<file path="config.mk">
export PLATFORM = ihp-sg13g2
export DESIGN_NAME = ps2_host_tx
export DESIGN_NICKNAME = d
export VERILOG_FILES = /design/src/rtl/ps2_pkg.sv /design/src/rtl/ps2_line_sync.sv /design/src/rtl/ps2_host_tx.sv
export SDC_FILE = /design/constraint.sdc
export NUM_CORES = 1
export LEC_CHECK = 0
export BUFFER_PORTS_ARGS = -buffer_cell sg13g2_buf_2
export CAP_MARGIN = 20
export CORE_MARGIN = 25
export CORE_UTILIZATION = 47
export DETAILED_ROUTE_END_ITERATION = 7
export PLACE_DENSITY = 0.78
export SETUP_SLACK_MARGIN = 0.05
export SYNTH_ARGS = -nofsm -noshare
export SYNTH_HDL_FRONTEND = slang
export SYNTH_SLANG_ARGS = --single-unit
</file>
<file path="constraint.sdc">
create_clock -name clk -period 2.02 [get_ports clk]
set_input_delay 0.404 -clock clk [delete_from_list [all_inputs] [get_ports clk]]
set_output_delay 0.404 -clock clk [all_outputs]
set_load 0.005 [all_outputs]
</file>
<file path="src/rtl/ps2_pkg.sv">
// rtl/ps2_pkg.sv - shared PS/2 types, command constants and parity helper
// Contents:
//   ps2_state_t  host transmitter states
//   odd_parity   parity bit that makes data+parity contain an odd number of ones
//   CMD_*/RESP_* command and response bytes shared with the receiver side
package ps2_pkg;

  typedef enum logic [2:0] {
    IDLE,
    INHIBIT,
    REQ,
    SEND,
    ACK,
    WAIT_IDLE
  } ps2_state_t;

  localparam logic [7:0] CMD_SET_LEDS = 8'hED;
  localparam logic [7:0] CMD_RESET    = 8'hFF;
  localparam logic [7:0] RESP_ACK     = 8'hFA;

  function automatic logic odd_parity(input logic [7:0] data);
    return ~^data;
  endfunction

endpackage

</file>
<file path="src/rtl/ps2_line_sync.sv">
// rtl/ps2_line_sync.sv - 2-flop synchronizer with registered falling-edge detect
// Ports:
//   clk    in   system clock
//   reset  in   asynchronous active-high reset
//   pin    in   raw asynchronous pin level
//   level  out  synchronized pin level
//   fall   out  one-cycle pulse, 3 clocks after the pin falls
module ps2_line_sync (
  input  logic clk,
  input  logic reset,
  input  logic pin,
  output logic level,
  output logic fall
);

  logic meta;
  logic prev;

  // Flops reset to 1 (idle bus level) so leaving reset never fakes an edge.
  always_ff @(posedge clk or posedge reset) begin
    if (reset) begin
      meta  <= 1'b1;
      level <= 1'b1;
      prev  <= 1'b1;
      fall  <= 1'b0;
    end else begin
      meta  <= pin;
      level <= meta;
      prev  <= level;
      fall  <= prev & ~level;
    end
  end

endmodule

</file>
<file path="src/rtl/ps2_host_tx.sv">
// rtl/ps2_host_tx.sv - PS/2 host-to-device command byte transmitter
// Ports:
//   clk         in   system clock (CLOCK_50)
//   reset       in   asynchronous active-high reset
//   tx_valid    in   request to send tx_data
//   tx_data     in   command byte
//   tx_ready    out  high only in IDLE
//   ps2_clk_in  in   raw PS2_CLK level
//   ps2_dat_in  in   raw PS2_DAT level
//   ps2_clk_oe  out  1 = pull PS2_CLK low
//   ps2_dat_oe  out  1 = pull PS2_DAT low
//   busy        out  high in every state except IDLE
//   done        out  one-cycle pulse when a frame completes or aborts
//   ack_ok      out  valid with done, device acknowledged
//   error       out  valid with done, timeout abort
module ps2_host_tx
  import ps2_pkg::*;
#(
  parameter int INHIBIT_CYCLES = 5000,
  parameter int REQ_CYCLES     = 16,
  parameter int TIMEOUT_CYCLES = 1000000
) (
  input  logic       clk,
  input  logic       reset,
  input  logic       tx_valid,
  input  logic [7:0] tx_data,
  output logic       tx_ready,
  input  logic       ps2_clk_in,
  input  logic       ps2_dat_in,
  output logic       ps2_clk_oe,
  output logic       ps2_dat_oe,
  output logic       busy,
  output logic       done,
  output logic       ack_ok,
  output logic       error
);

  localparam int PHASE_MAX = (INHIBIT_CYCLES > REQ_CYCLES) ? INHIBIT_CYCLES : REQ_CYCLES;
  localparam int PW = $clog2(PHASE_MAX + 1);
  localparam int TW = $clog2(TIMEOUT_CYCLES + 1);

  ps2_state_t    state;
  logic [PW-1:0] phase_cnt;
  logic [TW-1:0] tout_cnt;
  logic [8:0]    shreg;      // {parity, data}, shifted out LSB first
  logic [3:0]    bit_idx;
  logic          ack_seen;

  logic clk_s, clk_fall;
  logic dat_s, dat_fall_unused;

  ps2_line_sync u_clk_sync (
    .clk   (clk),
    .reset (reset),
    .pin   (ps2_clk_in),
    .level (clk_s),
    .fall  (clk_fall)
  );

  ps2_line_sync u_dat_sync (
    .clk   (clk),
    .reset (reset),
    .pin   (ps2_dat_in),
    .level (dat_s),
    .fall  (dat_fall_unused)
  );

  assign tx_ready = (state == IDLE);
  assign busy     = (state != IDLE);

  always_ff @(posedge clk or posedge reset) begin
    if (reset) begin
      state      <= IDLE;
      phase_cnt  <= '0;
      tout_cnt   <= '0;
      shreg      <= '0;
      bit_idx    <= '0;
      ack_seen   <= 1'b0;
      ps2_clk_oe <= 1'b0;
      ps2_dat_oe <= 1'b0;
      done       <= 1'b0;
      ack_ok     <= 1'b0;
      error      <= 1'b0;
    end else begin
      done   <= 1'b0;
      ack_ok <= 1'b0;
      error  <= 1'b0;
      case (state)
        IDLE: begin
          ps2_clk_oe <= 1'b0;
          ps2_dat_oe <= 1'b0;
          if (tx_valid) begin
            shreg      <= {odd_parity(tx_data), tx_data};
            phase_cnt  <= '0;
            ps2_clk_oe <= 1'b1;
            state      <= INHIBIT;
          end
        end
        INHIBIT: begin
          if (phase_cnt == PW'(INHIBIT_CYCLES - 1)) begin
            phase_cnt  <= '0;
            ps2_dat_oe <= 1'b1;  // start bit
            state      <= REQ;
          end else begin
            phase_cnt <= phase_cnt + 1'b1;
          end
        end
        REQ: begin
          if (phase_cnt == PW'(REQ_CYCLES - 1)) begin
            ps2_clk_oe <= 1'b0;
            bit_idx    <= '0;
            tout_cnt   <= '0;
            state      <= SEND;
          end else begin
            phase_cnt <= phase_cnt + 1'b1;
          end
        end
        SEND, ACK, WAIT_IDLE: begin
          if (done) begin
            // done was pulsed last cycle; tx_ready follows one cycle later
            state <= IDLE;
          end else if (!clk_fall && tout_cnt == TW'(TIMEOUT_CYCLES - 1)) begin
            ps2_clk_oe <= 1'b0;
            ps2_dat_oe <= 1'b0;
            done       <= 1'b1;
            error      <= 1'b1;
            state      <= WAIT_IDLE;
            ack_seen   <= 1'b0;
          end else begin
            tout_cnt <= clk_fall ? '0 : tout_cnt + 1'b1;
            case (state)
              SEND: begin
                if (clk_fall) begin
                  bit_idx <= bit_idx + 1'b1;
                  if (bit_idx == 4'd9) begin
                    ps2_dat_oe <= 1'b0;  // stop bit
                    state      <= ACK;
                  end else begin
                    ps2_dat_oe <= ~shreg[0];
                    shreg      <= {1'b0, shreg[8:1]};
                  end
                end
              end
              ACK: begin
                if (clk_fall) begin
                  ack_seen <= ~dat_s;
                  state    <= WAIT_IDLE;
                end
              end
              default: begin
                if (clk_s && dat_s) begin
                  done   <= 1'b1;
                  ack_ok <= ack_seen;
                end
              end
            endcase
          end
        end
        default: state <= IDLE;
      endcase
    end
  end

endmodule

</file>
* After elaboration in Yosys (flattened, before gate mapping)
Index checks and enable logic that the tools add are counted.
** Storage, ports and cells
- Register bits :: 61
- Latch bits :: 0
- RAM bits :: 0
- Memory bits (read-only) :: 0
- Output and inout bits :: 7
- Word-level logic and storage cells :: 133
- Memories :: 0
** Operators by class
- Add/subtract/negate cells :: 3
- $mul :: 0
- Div/mod/pow operators :: 0
- Order comparisons :: 0
- Equality and inequality tests :: 25
- Shift-type cells :: 0
- Multiplexer cells :: 60
- Bitwise logic cells :: 5
- Reductions and logical operators :: 23
** Operators with widths (number)
- $mux 20 :: 4
- $mux 9 :: 6
- $pmux 20 s2 :: 1
- $mux 13 :: 3
- $pmux 13 s3 :: 1
- $mux 1 :: 26
- $mux 3 :: 8
- $add 20x1->20 const B :: 1
- $eq 20x20->1 const B :: 1
- $mux 4 :: 5
- $ne 2x2->1 const B :: 9
- $pmux 9 s2 :: 1
- $reduce_and 7->1 :: 2
- $add 13x1->13 const B :: 1
- $eq 13x13->1 const B :: 1
- $eq 13x4->1 const B :: 1
- $pmux 3 s4 :: 1
- $reduce_and 4->1 :: 3
- $reduce_bool 3->1 :: 4
- $ne 5x4->1 const B :: 2
- $ne 5x5->1 const B :: 2
- $pmux 4 s2 :: 1
- $reduce_bool 2->1 :: 4
- $reduce_xnor 8->1 :: 1
- 20 further kinds :: 27

* Depth between registers and ports, before layout
Gate-level depths: netlist (run 1).
- Word-level depth :: 7
- Depth in mapped cells :: 9

* By module
Synthesis (run 1) repeated with hierarchy kept, for this count alone.
** Second synthesis, totals
- Cell total of the unflattened synthesis :: 375
- Area total of the unflattened synthesis :: 6313.9 um^2
** Modules (own cells, without submodules)
- ps2_host_tx :: instances 1, cells an instance 359, area each 5863.9 um^2
- ps2_line_sync :: instances 2, cells an instance 8, area each 225.0 um^2

* Worst setup path before layout (run 1)
Ideal clock, no wire load.
- Path type :: register to register
- From :: register state[2]
- To :: register tout_cnt[19]
- Data arrival time :: 1161 ps
- Data required time :: 1891 ps
- Setup slack :: 730 ps
- Cell stages (with the launch flop) :: 8
- Path buffers :: 1
- Period minus slack after synthesis :: 1290 ps
- Cell sequence :: dfrbpq_1 buf_16 nand3b_1 nand2_2 nand2_2 nor3_2 nand4_1 o21ai_1
** On the way
- Word-level cells in the longest chain between the ends :: 4
** Ends and longest elaborated chain
- start: declaration :: RTL line ps2_host_tx.sv:42 : ps2_state_t state;
- start signal: assignment :: RTL line ps2_host_tx.sv:73 : state <= IDLE;
- start signal: assignment :: RTL line ps2_host_tx.sv:96 : state <= INHIBIT;
- start signal: assignment :: RTL line ps2_host_tx.sv:103 : state <= REQ;
- $eq 3x2->1 / $eq 3x3->1 (equally long branches) :: RTL line ps2_host_tx.sv:88 : case (state)
- $reduce_or 3->1 :: RTL line ps2_host_tx.sv:88
- $ne 2x2->1 (no source line) / $reduce_bool 2->1 (equally long branches)
- $reduce_and 4->1 (no source line)
- end signal: assignment :: RTL line ps2_host_tx.sv:130 : tout_cnt <= clk_fall ? '0 : tout_cnt + 1'b1;
- end: declaration :: RTL line ps2_host_tx.sv:44 : logic [TW-1:0] tout_cnt;
Parallel ways exist; a longest one is shown, timed or not.
A chain may end at the register's enable or synchronous reset.

* Worst setup path in the final report (run 1)
- From :: register tout_cnt[7]
- To :: register tout_cnt[3]
** On the way
- Word-level cells in the longest chain between the ends :: 4
** Ends and longest elaborated chain
- $eq 20x20->1 :: RTL line ps2_host_tx.sv:122 : end else if (!clk_fall && tout_cnt == TW'(TIMEOUT_CYCLES - 1)) begin
- $logic_and 1x1->1 :: RTL line ps2_host_tx.sv:122
- $ne 2x2->1 (no source line)
- $reduce_and 4->1 (no source line)
Every way passes these cells.

==> impl_metrics.env, run 1 <==
export IMPL_status="finished with violations"
export IMPL_violations="max-fanout violations"
export IMPL_post_route_drc_count=0
export IMPL_die_h_um=164
export IMPL_min_path_cells=2
export IMPL_clkTransAtPathRegs_ns=0.03
export IMPL_hold_end="u_clk_sync.meta"
export IMPL_finish_utilization_pct=53.4
export IMPL_synth_cell_type_count=35
export IMPL_maxClockFrequency_mhz=599
export IMPL_antenna_cells=0
export IMPL_antenna_left=0
export IMPL_clk_latency_ns=0.33
export IMPL_wl_per_cell_um=23.7
export IMPL_cts_max_path_buffers=2
export IMPL_htreeDepth=4
export IMPL_n_fill_cell=682
export IMPL_rsz0062_at_grt="no"
export IMPL_num_vias=2782
export IMPL_cts_tree="done"
export IMPL_hp_class="in -> reg"
export IMPL_slew_viol_final=0
export IMPL_syn_mean_instance_area_um2=16.5
export IMPL_hold_buffers=0
export IMPL_ioPinCount=20
export IMPL_syn_cell_area_mm2=0.00614
export IMPL_hold_start="ps2_clk_in"
export IMPL_cts_resized=0
export IMPL_hold_ws_ns=0.177
export IMPL_slew_headroom_pct=80.1
export IMPL_cts_setup_buffers=0
export IMPL_synth_area_leaders="dfrbpq_1 (49%), o21ai_1 (10%), mux2_1 (5.0%)"
export IMPL_clock_sinks=61
export IMPL_worstMarginPinSlew_ns=0.498
export IMPL_syn_inst=371
export IMPL_fin_ws_ns=0.351
export IMPL_ys_flop_type="dfrbpq_1"
export IMPL_regArea_mm2=0.00299
export IMPL_yosysTopAreaCellShare_pct=48.7
export IMPL_maxCapViolCount=0
export IMPL_fin_crit_sh_pct=82.6
export IMPL_gp_congestion=0.490
export IMPL_regToRegSetupSlack_ns=0.35
export IMPL_synth_commonest_cells="o21ai_1 (69), dfrbpq_1 (61), nor2_1 (33), nand2_1 (23)"
export IMPL_grt_pass1_vias=2762
export IMPL_critPathArrivalTime_ns=1.87
export IMPL_area_growth_synth_to_final_pct=8.55
export IMPL_fp_dieW_um=164
export IMPL_synth_fp_nets=384
export IMPL_wl_um=9980
export IMPL_grt_overflow=0
export IMPL_synth_most_common_cell="o21ai_1"
export IMPL_taps=0
export IMPL_core_area_mm2=0.0125
export IMPL_layout_drive_gt1_share_pct=10.5
export IMPL_grt_util_all_layers_pct=5.35
export IMPL_tns_ns=0
export IMPL_synth_top_area_cell="dfrbpq_1"
export IMPL_cts_buffers_inserted=17
export IMPL_synth_warnings=1
export IMPL_path_class="reg -> reg"
export IMPL_place_ws_ns=0.343
export IMPL_setup_violations_final=0
export IMPL_min_period_ns=1.67
export IMPL_start_util_pct=49.2
export IMPL_finClkSkew_ns=0.00556
export IMPL_worstReg2RegStart="tout_cnt[7]"
export IMPL_fin_nets=433
export IMPL_rr_endpoint="tout_cnt[3]"
export IMPL_clock_tree_root_cell="buf_4"
export IMPL_multi_input_area_mm2=0.00280
export IMPL_crit_path_end_kind="flip-flop"
export IMPL_grt_antenna_before_repair=0
export IMPL_peakVddDrop_mv=3.05
export IMPL_port_buffer_count=19
export IMPL_drv_fanout=1
export IMPL_dpl_hpwl_um=7380
export IMPL_power_density_mw_per_mm2=393
export IMPL_die_area_mm2=0.0270
export IMPL_drt_iter0_drc=275
export IMPL_vias_per_cell=6.61
export IMPL_ys_seq_area_share_pct=48.7
export IMPL_ys_ff_latch=61
export IMPL_fp_row_count=29
export IMPL_p_leak_nw=399
export IMPL_reg2reg_depth=7
export IMPL_grt_pass1_wl_um=16400
export IMPL_grt_max_degree=17
export IMPL_required_ns=2.22
export IMPL_hold_viol=0
export IMPL_cp_max_fo=8
export IMPL_start_kind="flip-flop"
export IMPL_drtPass1Iterations=4
==> sequential cells by signal, indices dropped and copies added (netlist names), 3 cells and up <==
register,flops
tout_cnt,20
phase_cnt,13
shreg,9
bit_idx,4
state,3
==> per-layer routing <==
| metal | wire (um) | track usage, % | vias to the layer above |
|---|---|---|---|
| Metal3 | 4280 | 8.12 | 72 |
| Metal5 | 0 | 0 | - |
| Metal2 | 5370 | 13.9 | 1260 |
| Metal1 | - | - | 1450 |
| Metal4 | 337 | 0 | 0 |
==> through the flow <==
stage / instance area, um2 / std cells / power, mW
2_1_floorplan: 6140 / 371 / 1.67
3_3_place_gp: 6250 / 401 / 1.69
3_5_place_dp: 6250 / 401 / 1.69
4_1_cts: 6660 / 421 / 2.63
5_1_grt: 6660 / 421 / 2.69
6_report: 6660 / 421 / 2.61
==> report_power, final <==
part | switching, mW | internal [mW] | total [mW]
clock | 0.340 | 0.600 | 0.940
sequential | 0.00139 | 1.62 | 1.62
combinational | 0.0304 | 0.0233 | 0.0537
==> placed cells by master, fill, tap and decap left out, types with 7 or more instances in the layout <==
master and instances:
nand2_1 23, nand2b_1 11, dfrbpq_1 61, and2_1 7
nor2_1 33, buf_1 28, mux2_1 17, buf_2 20
nand3_1 22, inv_1 18, nor3_1 7, and3_1 8
nand4_1 7, a21oi_1 22, nor4_1 7, xnor2_1 8
buf_8 16, o21ai_1 69
==> how the worst max path moves through the flow <==
stage / from / to / cells after the start
after CTS: tout_cnt[7] / tout_cnt[3] / 7
after floorplan: reset / ack_ok / 1
final: tout_cnt[7] / tout_cnt[3] / 7
after global placement: tout_cnt[7] / tout_cnt[3] / 7
after global routing: tout_cnt[7] / tout_cnt[12] / 7
after detailed placement: tout_cnt[7] / tout_cnt[3] / 7
==> kinds of logic after synthesis <==
family | synth area share [%]
AO/OA/AOI/OAI | 14.4
XOR/XNOR | 3.08
AND/OR/NAND/NOR | 22.7
flip-flops | 48.7
buffers and inverters | 5.71
multiplexers | 5.35
==> critical path, stage by stage (launching register included) <==
cell and delay (ns):
dfrbpq_1 0.22, or4_1 0.22, nor4_1 0.22, nand3_1 0.29, a21oi_2 0.23, buf_1 0.21
o21ai_1 0.10, o21ai_1 0.05
==> final cells by class <==
class                   count  area share (%)
inverters                  15            1.23
flip-flops and latches     61            44.9
clock buffers              17            5.88
repair buffers             48            5.77
multi-input cells         277            42.0
clock inverters             3           0.245
(Power assumes the default switching activity.)
==> run 2, diff against run 1 <==
ABC_AREA = 1   (was not set)
PLACE_DENSITY = 0.8   (was 0.78)
clock period = 1.41 ns   (was 2.02 ns; I/O delays follow)
==> impl_metrics.env, run 2 <==
export IMPL_largest_reg_flops=20
export IMPL_fp_row_count=29
export IMPL_start_util_pct=48.8
export IMPL_grt_pass1_wl_um=18300
export IMPL_crit_path_end_kind="flip-flop"
export IMPL_hold_ws_ns=0.0514
export IMPL_fin_ws_ns=-0.0660
export IMPL_status="finished with violations"
export IMPL_regToRegSetupSlack_ns=-0.07
export IMPL_ys_flop_type="dfrbpq_1"
export IMPL_hp_class="in -> reg"
export IMPL_p_leak_nw=342
export IMPL_syn_cell_area_mm2=0.00601
export IMPL_grt_max_degree=17
export IMPL_wl_per_cell_um=22.6
export IMPL_regMostFlops="tout_cnt"
export IMPL_antenna_left=0
export IMPL_clock_tree_root_cell="buf_4"
export IMPL_post_route_drc_count=0
export IMPL_synth_top_area_cell="dfrbpq_1"
export IMPL_num_vias=3335
export IMPL_clock_sinks=61
export IMPL_clkTransAtPathRegs_ns=0.03
export IMPL_path_class="reg -> reg"
export IMPL_fin_crit_sh_pct=105
export IMPL_cts_buffers_inserted=17
export IMPL_fp_dieW_um=163
export IMPL_start_kind="flip-flop"
export IMPL_min_period_ns=1.48
export IMPL_grt_antenna_before_repair=0
export IMPL_place_area_mm2=0.00643
export IMPL_n_fill_cell=610
export IMPL_power_density_mw_per_mm2=923
export IMPL_slew_viol_final=0
export IMPL_drv_fanout=1
export IMPL_required_ns=1.61
export IMPL_synth_most_common_cell="dfrbpq_1"
export IMPL_cp_max_fo=8
export IMPL_fin_nets=564
export IMPL_port_buffer_count=19
export IMPL_ys_seq_area_share_pct=49.7
export IMPL_synth_area_leaders="dfrbpq_1 (50%), nand2_1 (7.1%), nor2_1 (6.6%)"
export IMPL_critPathArrivalTime_ns=1.68
export IMPL_maxCapViolCount=0
export IMPL_final_cell_mix="buf_1 (75), inv_1 (56), dfrbpq_1 (54)"
export IMPL_gp_congestion=0.466
export IMPL_layout_commonest_cell="buf_1"
export IMPL_synth_commonest_cells="dfrbpq_1 (61), nand2_1 (59), inv_1 (57), nor2_1 (55), a21oi_1 (33)"
export IMPL_fin_area_mm2=0.00769
export IMPL_slew_headroom_pct=90.4
export IMPL_synth_warnings=1
export IMPL_htreeDepth=4
export IMPL_clk_latency_ns=0.34
export IMPL_die_h_um=163
export IMPL_ioPinCount=20
export IMPL_violations="max-fanout violations, negative setup slack"
export IMPL_worstMarginPinSlew_ns=0.240
export IMPL_yosysTopAreaCellShare_pct=49.7
export IMPL_cts_max_path_buffers=2
export IMPL_maxClockFrequency_mhz=678
export IMPL_hold_viol=0
export IMPL_grt_overflow=0
export IMPL_grt_util_all_layers_pct=6.07
export IMPL_grt_pass1_vias=3119
export IMPL_hold_buffers=0
export IMPL_drtPass1Iterations=4
export IMPL_layout_drive_gt1_share_pct=25.9
export IMPL_rsz0062_at_grt="yes"
export IMPL_synth_fp_nets=430
export IMPL_antenna_cells=0
export IMPL_peakVddDrop_mv=21.4
export IMPL_syn_inst=417
export IMPL_setup_violations_final=8
export IMPL_wl_um=12500
export IMPL_taps=0
export IMPL_drt_iter0_drc=260
export IMPL_area_growth_synth_to_final_pct=28.0
export IMPL_cts_tree="done"
export IMPL_die_area_mm2=0.0266
export IMPL_core_area_mm2=0.0123
export IMPL_syn_mean_instance_area_um2=14.4
export IMPL_reg_top3="tout_cnt (20), phase_cnt (13), shreg (9)"
export IMPL_finClkSkew_ns=0.00535
export IMPL_vias_per_cell=6.04
export IMPL_ys_ff_latch=61
export IMPL_dpl_hpwl_um=7960
export IMPL_synth_cell_type_count=26
==> run 2: repair_timing <==
item                                    4_1_cts  5_1_grt
setup buffers                                28       39
endpoints found under the setup margin       30       49
pin swaps                                     9       39
gates resized for setup                       9       72
==> run 2: stage by stage <==
step	TNS [ns]	setup WS [ns]	instances	total power, mW	util (%)
2_1_floorplan	0	0.133	417	4.33	-
3_3_place_gp	-0.181	-0.104	473	4.70	52.2
3_5_place_dp	-0.691	-0.140	473	4.78	52.2
4_1_cts	0	0.0548	521	6.36	57.7
5_1_grt	-2.30	-0.182	552	7.47	62.5
6_report	-0.197	-0.0660	552	7.10	62.5
==> run 2: cell type report <==
cell class / count / area, um2 / area share, %
sequential: 61 / 3000 / 39.0
multi-input combinational: 286 / 2770 / 36.0
timing repair buffer: 121 / 1110 / 14.5
inverter: 64 / 397 / 5.17
clock buffer: 17 / 392 / 5.10
clock inverter: 3 / 16.3 / 0.212
==> run 2: layer usage <==
metal	vias up	wire [um]	GRT usage, %
Metal5	-	16	0
Metal4	2	951	0.429
Metal3	157	4820	8.82
Metal2	1506	6680	15.9
Metal1	1670	-	-
==> run 2: cells by family (layout without fill, tap and decap cells) <==
logic type,count (synthesis),after routing,share of synthesized area [%]
and+or+nand+nor,218,218,31.5
buffers and inverters,70,205,7.67
DFF,61,61,49.7
AOI/OAI and AO/OA,59,59,8.91
xor gates and xnor gates,9,9,2.17
==> run 2: final timing paths <==
kind                            startpoint          endpoint  cells after the start
max in group asynchronous            reset      phase_cnt[8]                      4
max                            tout_cnt[2]      tout_cnt[15]                     10
min                             ps2_clk_in   u_clk_sync.meta                      2
min reg2reg                u_dat_sync.meta  u_dat_sync.level                      0
min in group asynchronous            reset      tout_cnt[13]                      2
max reg2reg                    tout_cnt[2]      tout_cnt[15]                     10
==> run 2: worst max-delay path, stage by stage (launching register included) <==
cell	delay (ns)
dfrbpq_2	0.19
nand3_1	0.11
buf_1	0.10
nor3_2	0.12
buf_2	0.14
nand4_1	0.15
nor2b_2	0.14
buf_8	0.09
nand2_2	0.10
nand2_1	0.11
a21oi_2	0.09
==> run 2: where the power goes <==
part / internal, mW / switching, mW
sequential: 2.84 / 0.135
combinational: 1.20 / 1.55
clock: 0.860 / 0.509
==> run 3, diff against run 2 <==
BUFFER_PORTS_ARGS = not set   (was -buffer_cell sg13g2_buf_2)
DONT_BUFFER_PORTS = 1   (was not set)
PLACE_DENSITY = 0.79   (was 0.8)
==> impl_metrics.env, run 3 (same netlist as run 2, synthesis figures left out) <==
export IMPL_status="finished with violations"
export IMPL_violations="max-fanout violations, negative setup slack"
export IMPL_min_period_ns=1.46
export IMPL_maxCapViolCount=0
export IMPL_regToRegSetupSlack_ns=-0.05
export IMPL_n_fill_cell=607
export IMPL_die_area_mm2=0.0266
export IMPL_regMostFlops="tout_cnt"
export IMPL_antenna_left=0
export IMPL_clock_sinks=61
export IMPL_finClkSkew_ns=0.00402
export IMPL_gp_congestion=0.473
export IMPL_path_common_cell="buf_8"
export IMPL_cts_max_path_buffers=2
export IMPL_final_cell_mix="buf_1 (67), inv_1 (55), dfrbpq_1 (49)"
export IMPL_taps=0
export IMPL_totalPowerFinal_mw=7.02
export IMPL_ioPinCount=20
export IMPL_core_area_mm2=0.0123
export IMPL_fp_row_count=29
export IMPL_cpMaxStageDelayCell="dfrbpq_2"
export IMPL_reg2reg_depth=11
export IMPL_drv_fanout=1
export IMPL_fin_nets=538
export IMPL_clkTransAtPathRegs_ns=0.03
export IMPL_slew_viol_final=0
export IMPL_area_growth_synth_to_final_pct=24.5
export IMPL_critPathArrivalTime_ns=1.67
export IMPL_worstMarginPinSlew_ns=0.236
export IMPL_wl_per_cell_um=21.9
export IMPL_dpl_hpwl_um=7970
export IMPL_fp_dieW_um=163
export IMPL_p_leak_nw=356
export IMPL_cts_tree="done"
export IMPL_drt_iter0_drc=266
export IMPL_largest_reg_flops=20
export IMPL_clock_tree_root_cell="buf_4"
export IMPL_finish_utilization_pct=60.7
export IMPL_cts_buffers_inserted=17
export IMPL_grt_pass1_vias=3046
export IMPL_wl_um=11500
export IMPL_maxClockFrequency_mhz=686
export IMPL_rsz0062_at_grt="yes"
export IMPL_reg_top3="tout_cnt (20), phase_cnt (13), shreg (9)"
export IMPL_hold_viol=0
export IMPL_htreeDepth=4
export IMPL_layout_commonest_cell="buf_1"
export IMPL_path_class="reg -> reg"
export IMPL_crit_path_end_kind="flip-flop"
export IMPL_fin_crit_sh_pct=103
export IMPL_num_vias=3190
export IMPL_wl_metal2_um=6330
export IMPL_start_kind="flip-flop"
export IMPL_slew_headroom_pct=90.6
export IMPL_layout_drive_gt1_share_pct=24.0
export IMPL_grt_util_all_layers_pct=5.98
export IMPL_start_util_pct=48.8
export IMPL_wl_metal4_um=532
export IMPL_grt_overflow=0
export IMPL_port_buffer_count=0
export IMPL_hp_class="in -> async"
export IMPL_cp_max_fo=8
export IMPL_grt_max_degree=17
export IMPL_vias_per_cell=6.06
export IMPL_cpPeakStageDelay_ns=0.20
export IMPL_peakVddDrop_mv=15.0
export IMPL_power_density_mw_per_mm2=939
export IMPL_drtPass1Iterations=5
export IMPL_antenna_cells=0
export IMPL_path_cells="nand3_1, nor3_2, buf_2, nand4_1, nor2b_2, buf_8, buf_1, nand2_2, buf_8, nand2_1, a21oi_2"
export IMPL_rr_endpoint="tout_cnt[16]"
export IMPL_wl_metal3_um=4670
export IMPL_grt_antenna_before_repair=0
export IMPL_grt_pass1_wl_um=18000
export IMPL_post_route_drc_count=0
export IMPL_worstReg2RegStart="tout_cnt[4]"
export IMPL_die_h_um=163
export IMPL_setup_violations_final=12
export IMPL_fin_ws_ns=-0.0472
export IMPL_required_ns=1.62
export IMPL_clk_latency_ns=0.33
[run 3: cell types whose count changed in the layout (fill, tap and decap cells not counted), sizes merged]
cell | previous run | this run
buf | 138 | 110
dlygate4sd3 | 0 | 2
[run 3: layout make-up]
| type | count | area [um2] | share of cell area (%) |
|---|---|---|---|
| Timing Repair Buffer | 95 | 936 | 12.5 |
| Clock inverter | 3 | 16.3 | 0.218 |
| Multi-Input combinational cell | 286 | 2730 | 36.6 |
| Clock buffer | 17 | 392 | 5.24 |
| Inverter | 64 | 388 | 5.19 |
| Sequential cell | 61 | 3010 | 40.3 |
[run 3: worst max-delay path by stage]
stage,start,endpoint
after detailed placement,tout_cnt[4],tout_cnt[19]
after floorplan,state[2],shreg[1]
final,tout_cnt[4],tout_cnt[16]
after global placement,tout_cnt[4],tout_cnt[19]
after CTS,state[2],phase_cnt[9]
after global routing,tout_cnt[4],tout_cnt[2]
[run 3: metal layers]
layer   GRT usage [%]  part of all wire (%)
Metal4         0.0172                   4.6
Metal5              0                     0
Metal2           16.0                    55
Metal3           8.75                    40
[run 3: repair_timing]
action	4_1_cts	5_1_grt
gates resized for setup	14	69
setup endpoints to repair	25	52
cloned	0	0
hold buffers	2	0
setup buffers	25	28
endpoints found under the hold margin	2	0
pin swaps	7	24
[run 3: worst max-delay path: cells and delay by family, from the launching register on]
kind            cells  cell delay, ns
flops               1            0.20
buf+inv             4            0.36
compound gates      1            0.08
simple gates        6            0.68
[run 3: metrics by stage]
stage / worst slack [ns] / area (um2) / setup TNS (ns) / std cells / hold WS, ns
floorplan: 0.133 / 6010 / 0 / 417 / 0.184
global placement: -0.0612 / 6270 / -0.135 / 456 / 0.185
detailed placement: -0.0954 / 6270 / -0.447 / 456 / 0.186
CTS: 0.0360 / 6940 / 0 / 503 / 0.107
global route: -0.129 / 7480 / -1.72 / 526 / 0.0938
finish: -0.0472 / 7480 / -0.372 / 526 / 0.121
[run 3: power by group]
part           total, mW  internal [mW]  switching [mW]
clock network       1.34          0.860           0.477
registers           2.97           2.84           0.130
logic               2.71           1.22            1.48
